## config.mk

```make
export PLATFORM = ihp-sg13g2
export DESIGN_NAME = mm_pg_ctrl
export DESIGN_NICKNAME = d
export VERILOG_FILES = /design/src/rtl/mm_pg_ctrl.sv
export SDC_FILE = /design/constraint.sdc
export NUM_CORES = 1
export LEC_CHECK = 0
export BUFFER_PORTS_ARGS = -buffer_cell sg13g2_buf_2
export CAP_MARGIN = 20
export CORE_AREA = 20 20 83 86
export CTS_BUF_LIST = sg13g2_buf_16
export CTS_CLUSTER_DIAMETER = 150
export DETAILED_ROUTE_END_ITERATION = 10
export DIE_AREA = 0 0 103 106
export HOLD_SLACK_MARGIN = 0.05
export PLACE_DENSITY = 0.55
export SLEW_MARGIN = 20
export SYNTH_ARGS = -nofsm -noshare
export SYNTH_HDL_FRONTEND = slang
export SYNTH_SLANG_ARGS = --single-unit
```

## constraint.sdc

```tcl
create_clock -name clk -period 1.4 [get_ports clk]
set_clock_uncertainty 0.15 [all_clocks]
set_input_delay 0 -clock clk [delete_from_list [all_inputs] [get_ports clk]]
set_output_delay 0 -clock clk [all_outputs]
set_load 0.05 [all_outputs]
```

## src/rtl/mm_pg_ctrl.sv

```systemverilog
// mm_pg_ctrl: power-gating sequencer (OFF/WAKE/ON/IDLE) for two matching-memory units.
// Define MM_PG_AUTO_SLEEP_EN to enable the IDLE state and the auto-sleep counters.
module mm_pg_ctrl #(
    parameter int WAKE_CYC  = 4,
    parameter int SLEEP_CYC = 16
) (
    input  logic clk,
    input  logic rst,
    input  logic tok_vld,
    input  logic next_mmu1_w,
    input  logic mmu0_mm_empty,
    input  logic mmu1_mm_empty,
    input  logic mm16,
    output logic pg_mmu0,
    output logic pg_mmu1,
    output logic tok_stall
);

`ifdef MM_PG_AUTO_SLEEP_EN
    typedef enum logic [1:0] {OFF, WAKE, ON, IDLE} state_t;
`else
    typedef enum logic [1:0] {OFF, WAKE, ON} state_t;
`endif

    localparam logic [4:0] WAKE_LD = 5'(WAKE_CYC - 1);

    state_t     state       [2];
    state_t     state_nx    [2];
    logic [4:0] wake_cnt    [2];
    logic [4:0] wake_cnt_nx [2];
    logic [1:0] req;
    logic [1:0] empty;
    logic [1:0] rdy;
    logic [1:0] pg;
    logic       tgt1;

    assign tgt1  = next_mmu1_w & ~mm16;
    assign req   = {tok_vld & tgt1, tok_vld};
    assign empty = {mmu1_mm_empty, mmu0_mm_empty};

`ifdef MM_PG_AUTO_SLEEP_EN
    localparam logic [4:0] SLEEP_LD = 5'(SLEEP_CYC - 1);

    logic [4:0] sleep_cnt    [2];
    logic [4:0] sleep_cnt_nx [2];

    assign rdy[0] = (state[0] == ON) || (state[0] == IDLE);
    assign rdy[1] = (state[1] == ON) || (state[1] == IDLE);
`else
    logic unused_empty;

    assign unused_empty = &{empty, SLEEP_CYC[0]};
    assign rdy[0]       = (state[0] == ON);
    assign rdy[1]       = (state[1] == ON);
`endif

    always_comb begin
        for (int n = 0; n < 2; n++) begin
            state_nx[n[0]]    = state[n[0]];
            wake_cnt_nx[n[0]] = wake_cnt[n[0]];
`ifdef MM_PG_AUTO_SLEEP_EN
            sleep_cnt_nx[n[0]] = sleep_cnt[n[0]];
`endif
            case (state[n[0]])
                OFF: begin
                    // unit 1 may only power up behind a fully-on unit 0
                    if (req[n[0]] && (n == 0 || state[0] == ON)) begin
                        state_nx[n[0]]    = WAKE;
                        wake_cnt_nx[n[0]] = WAKE_LD;
                    end
                end
                WAKE: begin
                    if (wake_cnt[n[0]] == 5'd0) begin
                        state_nx[n[0]] = ON;
                    end else begin
                        wake_cnt_nx[n[0]] = wake_cnt[n[0]] - 5'd1;
                    end
                end
`ifdef MM_PG_AUTO_SLEEP_EN
                ON: begin
                    if (empty[n[0]] && !req[n[0]] &&
                        (n == 1 || state[1] == OFF)) begin
                        state_nx[n[0]]     = IDLE;
                        sleep_cnt_nx[n[0]] = SLEEP_LD;
                    end
                end
                IDLE: begin
                    // fresh demand wins over an expiring sleep count
                    if (req[n[0]] || !empty[n[0]]) begin
                        state_nx[n[0]] = ON;
                    end else if (sleep_cnt[n[0]] == 5'd0) begin
                        state_nx[n[0]] = OFF;
                    end else begin
                        sleep_cnt_nx[n[0]] = sleep_cnt[n[0]] - 5'd1;
                    end
                end
`endif
                default: ;
            endcase
        end
        if (mm16 && state[1] != OFF) begin
            state_nx[1] = OFF;
        end
    end

    always_ff @(posedge clk or posedge rst) begin
        if (rst) begin
            state[0]    <= OFF;
            state[1]    <= OFF;
            wake_cnt[0] <= 5'd0;
            wake_cnt[1] <= 5'd0;
            pg          <= 2'b00;
        end else begin
            state[0]    <= state_nx[0];
            state[1]    <= state_nx[1];
            wake_cnt[0] <= wake_cnt_nx[0];
            wake_cnt[1] <= wake_cnt_nx[1];
            pg          <= {state_nx[1] != OFF, state_nx[0] != OFF};
        end
    end

`ifdef MM_PG_AUTO_SLEEP_EN
    always_ff @(posedge clk or posedge rst) begin
        if (rst) begin
            sleep_cnt[0] <= 5'd0;
            sleep_cnt[1] <= 5'd0;
        end else begin
            sleep_cnt[0] <= sleep_cnt_nx[0];
            sleep_cnt[1] <= sleep_cnt_nx[1];
        end
    end
`endif

    assign pg_mmu0   = pg[0];
    assign pg_mmu1   = pg[1];
    assign tok_stall = tok_vld & (~rdy[0] | (tgt1 & ~rdy[1]));

endmodule

```

==> run summary, run 1 <==
Status - finished, final reports clean
Post-synth cell types - 25
Setup-failing EPs final - 0
P_leak - 135 nW
Skew-Pair Late Insertion Delay - 130 ps
Crit end category - flop
Footprint of the multi-input gates - 662 µm²
Final Max Slew Viols - 0
I/O pins - 10
CTS resizes - 0
CTS tree - done
Clock Path Buffers - 2
Die Span X - 103 µm
Metal2 Wirelength - 1.17 mm
Routed wl Metal3 - 1.11 mm
Vias - 683
Setup bufs post-CTS - 0
Synth top cells by count - dfrbpq_1, o21ai_1, nand2_1, nand3_1, nor2_1
Worst path arrival time - 960 ps
Yosys reg bits - 16
Final hold vios - 0
Metal4 wirelength from detailed routing - 42 µm
Main combinational cell family by area after synthesis - simple AND/OR/NAND/NOR gates
Gr ovfl total - 0
Fmax - 913 MHz
CTS Buf Count - 5
Root buffer cell - buf_16
Area grow syn2layout - 22.4%
Die area - 10,900 µm²
CP Launch Type - input pin
Vias/cell - 6.27
Tapcells - 0
Final cell count without fillers - 109
H-tree depth reported by CTS - 2
Finished Cell Area - 1850 µm²
Vias in the first global route - 684
Height of the die - 106 µm
FF/Latch Area - 784 µm²
Routed Wire Length - 2.32 mm
Sequential fraction of the synthesis area - 52.0%
Worst Hold Class - in -> reg
Max Used Layer - Metal4
Layout Nets - 118
Starting density of the core - 40.0%
Placed Area - 1570 µm²
Most common cell in the synthesized netlist - dfrbpq_1
Top post-synthesis cells by area - dfrbpq_1, o21ai_1, nand3_1, nand2_1, nor2_1
Final period util - 78.2%
Mux cell area share after synthesis - 0%
Top FF cell, synth - dfrbpq_1
First-pass GRT wire length - 4.01 mm
Fin crit period - 1100 ps
Synthesized area per cell - 16.4 µm²
Initial antenna violation count - 0
Critical path type - in -> reg
Synth warnings - 1
Synth top area share - 52.0%
Core Region - 3770 µm²
Yosys top cell by area - dfrbpq_1
Share of cells above drive strength 1 - 16.5%
# diodes - 0
Final ANT Viol Nets - 0
Xor/xnor share of the synthesized area - 0%
Crit Path Max Fanout - 4
Post-synthesis simple-gate area fraction - 30.6%
Syn_nets - 99
VDD IR-drop max - 7.85 mV
Hold Buf Count CTS - 3
Largest net degree at the start of global routing - 9
TritonCTS Sinks - 16
Clock-pin slew on the worst setup and hold paths - 20 ps
FP Rows - 16
Pins over their fanout limit - 0
RSZ-0062 raised after global routing - no
Tot GR Track Use - 3.48%
First drt pass iteration count - 4
Post-DR wirelength/cell - 21.3 µm
Measured slew at the worst slew-check pin - 224 ps
GPL Wtd Cong - 0.476
Setup TNS Final - 0 ps
Max Cap Viol - 0
# port buffers - 7
Cell total after placement - 101
DRT iter0 DRCs - 23
Compound-Gate Fraction of Synth Area - 13.4%
Post-Syn Instances - 92
Power Dens Cells - 805 nW/µm²
Layout filler cell count - 211
Relative slew slack - 91.1%
Dpl hpwl - 1.71 mm
Worst EP required - 1260 ps
Synthesized cell area - 1510 µm²
DRC violations left - 0
==> sequential cells by signal (all words and copies together), names as in the netlist <==
name / flops
pg: 2
wake_cnt: 10
state: 4
==> area by class of cell <==
cell class	instances	share of cell area, %
Timing Repair Buffer	13	7.28
Multi-Input combinational cell	69	35.9
Inverter	6	2.06
Clock buffer	5	12.3
Sequential cell	16	42.5
==> path summary, 6_finish.rpt <==
| path | cells past startpoint | to | startpoint | slack (ps) |
|---|---|---|---|---|
| worst max-delay path | 6 | wake_cnt[2]$_DFFE_PP0P_ | mm16 | 300 |
| worst min-delay path | 5 | state[0]$_DFF_PP0_ | next_mmu1_w | 120 |
| min in group asynchronous | 3 | state[0]$_DFF_PP0_ | rst | 320 |
| worst min register to register | 2 | wake_cnt[9]$_DFFE_PP0P_ | wake_cnt[9]$_DFFE_PP0P_ | 140 |
| worst max register to register | 4 | wake_cnt[3]$_DFFE_PP0P_ | wake_cnt[0]$_DFFE_PP0P_ | 410 |
| max in group asynchronous | 4 | wake_cnt[7]$_DFFE_PP0P_ | rst | 490 |
==> per-stage QoR <==
| step | setup slack (ps) | hold WS (ps) | power, W | util, % |
|---|---|---|---|---|
| after global routing | 277 | 142 | 0.00153 | 48.9 |
| after floorplan | 517 | -97.3 | 0.000776 | - |
| after detailed placement | 420 | 7.91 | 0.000811 | 41.6 |
| after global placement | 446 | 3.41 | 0.000806 | 41.6 |
| after CTS | 317 | 106 | 0.00149 | 48.9 |
| final | 305 | 116 | 0.00149 | 48.9 |
==> report_power, final <==
part,total (W),internal (W),switching [W]
registers,0.000704,0.000664,0.0000391
clock network,0.000673,0.000518,0.000155
logic,0.000110,0.0000501,0.0000597
==> worst max-delay path: stages <==
cell and delay (ps):
dlygate4sd3_1 360, buf_2 100, nor2b_2 60, and4_1 200, o21ai_1 110, a21o_1 140
==> logic make-up (layout without fill, tap and decap cells) <==
kind of cell	after synthesis	after routing
buf+inv	7	24
simple gates	48	48
compound gates	21	21
flops	16	16
==> routing by layer <==
metal / track usage, % / vias to the layer above
Metal5: 0 / -
Metal4: 0 / 0
Metal3: 5.63 / 12
Metal2: 8.74 / 299
Metal1: - / 372
==> placed cells by master (no fill, tap or decap), drive strengths merged <==
cell / n
dfrbpq: 16
buf: 15
o21ai: 14
nand2: 9
nand3: 8
nor2: 7
inv: 6
nor3: 6
nand2b: 4
a21oi: 4
or2: 3
a21o: 3
dlygate4sd3: 3
nor2b: 3
or4: 2
and4: 1
and3: 1
or3: 1
nand3b: 1
and2: 1
nor4: 1
Power figures use the tool's default switching activity.
==> inputs of run 2 (changes only) <==
- ABC_AREA: not set -> 1
- PLACE_DENSITY: 0.55 -> 0.54
- clock period: 1.4 -> 1.05 ns (I/O delays scaled with it)
==> run summary, run 2 <==
Status - finished, final reports clean
Most frequent cells in the layout - nand2_1, inv_1, dfrbpq_1
Final hold vios - 0 (unchanged)
P_leak - 126 nW (-6.6%)
DRT iter0 DRCs - 37 (+61%)
Finished Cell Area - 1930 µm² (+4.3%)
Starting density of the core - 39.1% (-0.82 points)
Worst path arrival time - 850 ps (-110 ps)
Clock Path Buffers - 2 (unchanged)
Flop-to-flop setup slack - 60 ps (-350 ps)
RSZ-0062 raised after global routing - yes
Sw Share - 25.5% (+8.5 points)
Area grow syn2layout - 30.3%
Layout Nets - 136 (+15%)
Dpl hpwl - 1.72 mm (+0.43%)
Pins over their fanout limit - 0 (unchanged)
Setup TNS Final - 0 ps (unchanged)
Synth warnings - 1 (unchanged)
Most common cell in the synthesized netlist - nand2_1
Yosys reg bits - 16 (unchanged)
Setup-failing EPs final - 0 (unchanged)
Layout filler cell count - 229 (+8.5%)
Fmax - 1000 MHz
Skew-Pair Late Insertion Delay - 130 ps (about the same)
GPL Wtd Cong - 0.505 (+6.2%)
Synth top area share - 53.1% (+1.1 points)
First drt pass iteration count - 4 (unchanged)
Worst EP required - 900 ps (-360 ps)
Max FFs per register - 10 (unchanged)
FP Rows - 16 (unchanged)
Synthesized cell area - 1480 µm² (-2.0%)
Gr ovfl total - 0 (unchanged)
Core Region - 3770 µm² (unchanged)
Routed Wire Length - 2.28 mm (-1.6%)
I/O pins - 10 (unchanged)
Height of the die - 106 µm (unchanged)
Final Max Slew Viols - 0 (unchanged)
Initial antenna violation count - 0 (unchanged)
Biggest regs - wake_cnt x10, state x4, pg x2
Synthesized area per cell - 14.6 µm² (-11%)
Worst Hold Class - in -> reg
Sequential fraction of the synthesis area - 53.1% (+1.1 points)
Max Cap Viol - 0 (unchanged)
Vias in the first global route - 732 (+7.0%)
Measured slew at the worst slew-check pin - 227 ps (+3.11 ps)
H-tree depth reported by CTS - 2 (unchanged)
Yosys top cell by area - dfrbpq_1
TritonCTS Sinks - 16 (unchanged)
Tapcells - 0 (unchanged)
First-pass GRT wire length - 3.92 mm (-2.1%)
Hold path depth - 6 (+1)
Vias - 705 (+3.2%)
VDD IR-drop max - 16.4 mV (+110%)
CP Launch Type - input pin
Sequential share of power - 44.1% (-3.2 points)
WHS Endpoint - state[0]$_DFF_PP0_
Post-synth cell types - 17 (-32%)
Crit Path Max Fanout - 7 (+3)
Top post-synthesis cells by area - dfrbpq_1, nand2_1, inv_1, a21oi_1, o21ai_1
Min-delay src - mm16
WHS - 113 ps (-3.15 ps)
Final ANT Viol Nets - 0 (unchanged)
Share of cells above drive strength 1 - 22.8% (+6.3 points)
Crit end category - flop
# port buffers - 7 (unchanged)
Vias/cell - 5.55 (-11%)
Die area - 10,900 µm² (unchanged)
Power Dens Cells - 1410 nW/µm² (+75%)
Gate power share - 22.8% (+15 points)
Commonest non-fill, non-tap cell in the layout - nand2_1
DRC violations left - 0 (unchanged)
# diodes - 0 (unchanged)
Clk pwr share - 33.2% (-12 points)
Largest Register - wake_cnt
CTS tree - done
Share of the core filled with cells - 51.0% (+2.1 points)
Relative slew slack - 90.9% (-0.12 points)
Root buffer cell - buf_16
Critical path type - in -> reg
Final period util - 94.8%
Worst reg2reg endpoint - wake_cnt[2]$_DFFE_PP0P_
Placed Area - 1620 µm² (+3.2%)
Internal power - 0.00202 W (+64%)
Clock-pin slew on the worst setup and hold paths - 20 ps (about the same)
Synth top cells by count - nand2_1, inv_1, dfrbpq_1
NetSw - 0.000694 W (+170%)
Post-Syn Instances - 101 (+9.8%)
Largest net degree at the start of global routing - 9 (unchanged)
Die Span X - 103 µm (unchanged)
Top FF cell, synth - dfrbpq_1
Tot GR Track Use - 3.46% (-0.019 points)
FF-to-FF path depth - 6 (+2)
Post-DR wirelength/cell - 18.0 µm (-16%)
Fin crit period - 995 ps
Crit path launch - tok_vld
Syn_nets - 108 (+9.1%)
Reg2reg start - state[3]$_DFF_PP0_
CTS Buf Count - 5 (unchanged)
run 2: changes by cell type in the layout (fill, tap and decap cells not counted), sizes merged, moves of 4 or more:
cell   previous run  this run
nand2             9        23
inv               6        19
buf              15        23
a21oi             4         9
nor2              7        12
nor3              6         1
o21ai            14         9
nand3             8         4
run 2: worst max path at each step:
stage                                    endpoint  depth (start not counted)  slack [ps]
after floorplan           wake_cnt[2]$_DFFE_PP0P_                          6          90
after global placement    wake_cnt[8]$_DFFE_PP0P_                          6          50
after detailed placement  wake_cnt[1]$_DFFE_PP0P_                          6          40
after CTS                 wake_cnt[2]$_DFFE_PP0P_                          6          30
after global routing      wake_cnt[1]$_DFFE_PP0P_                          6         -40
final                     wake_cnt[2]$_DFFE_PP0P_                          6          50
run 2: layer usage:
metal	wire (µm)	vias up	track usage (%)	share of wire [%]
Metal1	-	391	-	-
Metal4	20	0	0	0.88
Metal3	1070	6	5.96	47
Metal5	0	-	0	0
Metal2	1200	308	8.18	52
run 2: logic make-up (layout without fill, tap and decap cells):
logic type	Yosys count	in the layout	share of synthesized area (%)
simple gates	46	46	26.7
buf+inv	19	45	7.37
xor+xnor	1	1	0.983
compound gates	19	19	11.9
flops	16	16	53.1
run 2: final cells by class:
class	count	area, µm²	area share (%)
flip-flops and latches	16	786	40.8
multi-input cells	66	610	31.7
clock buffers	5	227	11.8
repair buffers	21	192	9.99
inverters	19	111	5.75
run 2: power groups by stage:
| stage | Sequential (W) | Combinational, W | Clock, W |
|---|---|---|---|
| 5_1_grt | 0.00121 | 0.000705 | 0.000941 |
| 2_1_floorplan | 0.00122 | 0.000380 | 0 |
| 3_3_place_gp | 0.00119 | 0.000585 | 0 |
| 3_5_place_dp | 0.00120 | 0.000589 | 0 |
| 6_report | 0.00120 | 0.000619 | 0.000901 |
| 4_1_cts | 0.00119 | 0.000600 | 0.000913 |
run 2: through the flow:
stage	std cells	worst slack, ps	total power (W)
after floorplan	101	86.3	0.00160
after global placement	119	48.9	0.00178
after detailed placement	119	39.3	0.00178
after CTS	127	34.5	0.00270
after global routing	127	-38.5	0.00286
final	127	54.6	0.00272
run 2: repair_timing:
item,CTS,global route
endpoints found under the hold margin,5,0
endpoints found under the setup margin,0,11
resized for setup,0,8
hold buffers,3,0
setup buffers,0,0
run 2: worst max-delay path: stages:
cell           delay (ps)
dlygate4sd3_1         340
buf_2                  80
nand4_1               190
nand2_2               120
nand2_1                70
o21ai_1                40
==> inputs of run 3 (changes only) <==
- CORE_AREA: 20 20 83 86 -> 17 17 80 83
- DIE_AREA: 0 0 103 106 -> 0 0 97 100
==> run summary, run 3 (synthesized netlist as in run 2, its figures left out) <==
Clk pwr share - 33.2% (about the same)
Tapcells - 0 (unchanged)
WHS - 119 ps (+5.95 ps)
Routed Wire Length - 2.26 mm (-0.96%)
Core Region - 3770 µm² (unchanged)
Sw Share - 25.6% (+0.040 points)
Final Max Slew Viols - 0 (unchanged)
Finished Cell Area - 1940 µm² (+0.75%)
Share of cells above drive strength 1 - 24.0% (+1.2 points)
H-tree depth reported by CTS - 2 (unchanged)
Tot GR Track Use - 3.73% (+0.27 points)
DRT iter0 DRCs - 29 (-22%)
Vias in the first global route - 739 (+0.96%)
P_leak - 125 nW (-0.67%)
Crit end category - flop
Gate power share - 22.8% (about the same)
Starting density of the core - 39.1% (unchanged)
Largest Register - wake_cnt
CTS Buf Count - 5 (unchanged)
CTS tree - done
Fmax - 1000 MHz (-0.15%)
First drt pass iteration count - 4 (unchanged)
Die Span X - 97 µm (-5.8%)
Skew-Pair Late Insertion Delay - 130 ps (about the same)
Layout Nets - 138 (+1.5%)
Vias/cell - 5.47 (-1.6%)
GPL Wtd Cong - 0.471 (-6.9%)
Placed Area - 1620 µm² (+0.22%)
FP Rows - 16 (unchanged)
FF/Latch Area - 787 µm² (+0.23%)
NetSw - 0.000700 W (+0.88%)
Dpl hpwl - 1.66 mm (-3.1%)
Gr ovfl total - 0 (unchanged)
Measured slew at the worst slew-check pin - 158 ps (-69.0 ps)
Worst EP required - 900 ps (about the same)
CP Launch Type - flop
# diodes - 0 (unchanged)
Total power - 0.00274 W (+0.72%)
VDD IR-drop max - 6.99 mV (-57%)
Critical path, cell by cell - inv_4 -> nor2_2 -> nand4_1 -> buf_2 -> nand2_2 -> nand2_1 -> o21ai_1
Internal power - 0.00204 W (+0.67%)
Sequential share of power - 44.0% (about the same)
Vias - 705 (unchanged)
Worst Hold Class - reg -> reg
Slowest cell on crit path - dfrbpq_1
Crit Path Max Fanout - 7 (unchanged)
Max Cap Viol - 0 (unchanged)
Setup-failing EPs final - 0 (unchanged)
Initial antenna violation count - 0 (unchanged)
Fin crit period - 997 ps (+1.50 ps)
Post-DR wirelength/cell - 17.5 µm (-2.5%)
RSZ-0062 raised after global routing - yes
First-pass GRT wire length - 3.79 mm (-3.3%)
Commonest non-fill, non-tap cell in the layout - nand2_1
TritonCTS Sinks - 16 (unchanged)
Final period util - 94.9% (+0.14 points)
Footprint of the multi-input gates - 602 µm² (-1.2%)
Power Dens Cells - 1410 nW/µm² (about the same)
I/O pins - 10 (unchanged)
Biggest regs - wake_cnt x10, state x4, pg x2
Worst path arrival time - 850 ps (about the same)
Status - finished, final reports clean
Relative slew slack - 93.7% (+2.8 points)
Clock-pin slew on the worst setup and hold paths - 20 ps (about the same)
Layout filler cell count - 231 (+0.87%)
Pins over their fanout limit - 0 (unchanged)
Height of the die - 100 µm (-5.7%)
Root buffer cell - buf_16
DRC violations left - 0 (unchanged)
Final hold vios - 0 (unchanged)
Crit-path max cell delay - 230 ps (-110 ps)
Die area - 9700 µm² (-11%)
Clock Path Buffers - 2 (unchanged)
Largest net degree at the start of global routing - 8 (-1)
Critical path type - reg -> reg
Most frequent cells in the layout - nand2_1, inv_1, dfrbpq_1
Max FFs per register - 10 (unchanged)
# port buffers - 7 (unchanged)
Area grow syn2layout - 31.3%
Final ANT Viol Nets - 0 (unchanged)
## run 3: path summary, 6_finish.rpt
check                      slack, ps  depth (start not counted)               startpoint                 endpoint
max in group asynchronous        160                          4                      rst       state[1]$_DFF_PP0_
max                               50                          7       state[3]$_DFF_PP0_  wake_cnt[2]$_DFFE_PP0P_
min in group asynchronous        410                          3                      rst  wake_cnt[8]$_DFFE_PP0P_
max reg2reg                       50                          7       state[3]$_DFF_PP0_  wake_cnt[2]$_DFFE_PP0P_
min                              120                          2  wake_cnt[4]$_DFFE_PP0P_  wake_cnt[4]$_DFFE_PP0P_
min reg2reg                      120                          2  wake_cnt[4]$_DFFE_PP0P_  wake_cnt[4]$_DFFE_PP0P_
## run 3: power by group through the flow
stage	registers (W)	clock network (W)	logic, W
after floorplan	0.00122	0	0.000380
after global placement	0.00120	0	0.000585
after detailed placement	0.00120	0	0.000587
after CTS	0.00119	0.000919	0.000599
after global routing	0.00122	0.000946	0.000723
final	0.00120	0.000908	0.000625
## run 3: through the flow
step | setup WS, ps | TNS [ps] | instances | utilization [%]
after floorplan | 86.3 | 0 | 101 | -
after detailed placement | 36.6 | 0 | 119 | 43.0
final | 53.1 | 0 | 129 | 51.4
after global placement | 40.1 | 0 | 119 | 43.0
after global routing | -52.7 | -240 | 129 | 51.4
after CTS | 26.5 | 0 | 127 | 50.3
## run 3: per-layer routing
layer | track usage [%] | routed length (µm) | vias to the layer above | part of all wire (%)
Metal1 | - | - | 396 | -
Metal4 | 0 | 7 | 0 | 0.31
Metal5 | 0 | 0 | - | 0
Metal2 | 8.52 | 1150 | 307 | 51
Metal3 | 6.65 | 1110 | 2 | 49
## run 3: cell type report
| type | count | share of cell area, % |
|---|---|---|
| sequential | 16 | 40.6 |
| multi-input combinational | 66 | 31.1 |
| clock buffer | 5 | 11.7 |
| timing repair buffer | 23 | 10.9 |
| inverter | 19 | 5.71 |
## run 3: critical path: cells and delay by family (launching register included)
kind	cells	cell delay, ps
AO/OA/AOI/OAI	1	40
buffers and inverters	2	150
flip-flops	1	230
AND/OR/NAND/NOR	4	300
## run 3: repair_timing
action | CTS | global route
hold buffers | 3 | 0
setup endpoints to repair | 0 | 12
endpoints found under the hold margin | 9 | 0
gates resized for setup | 0 | 7
setup buffers | 0 | 2
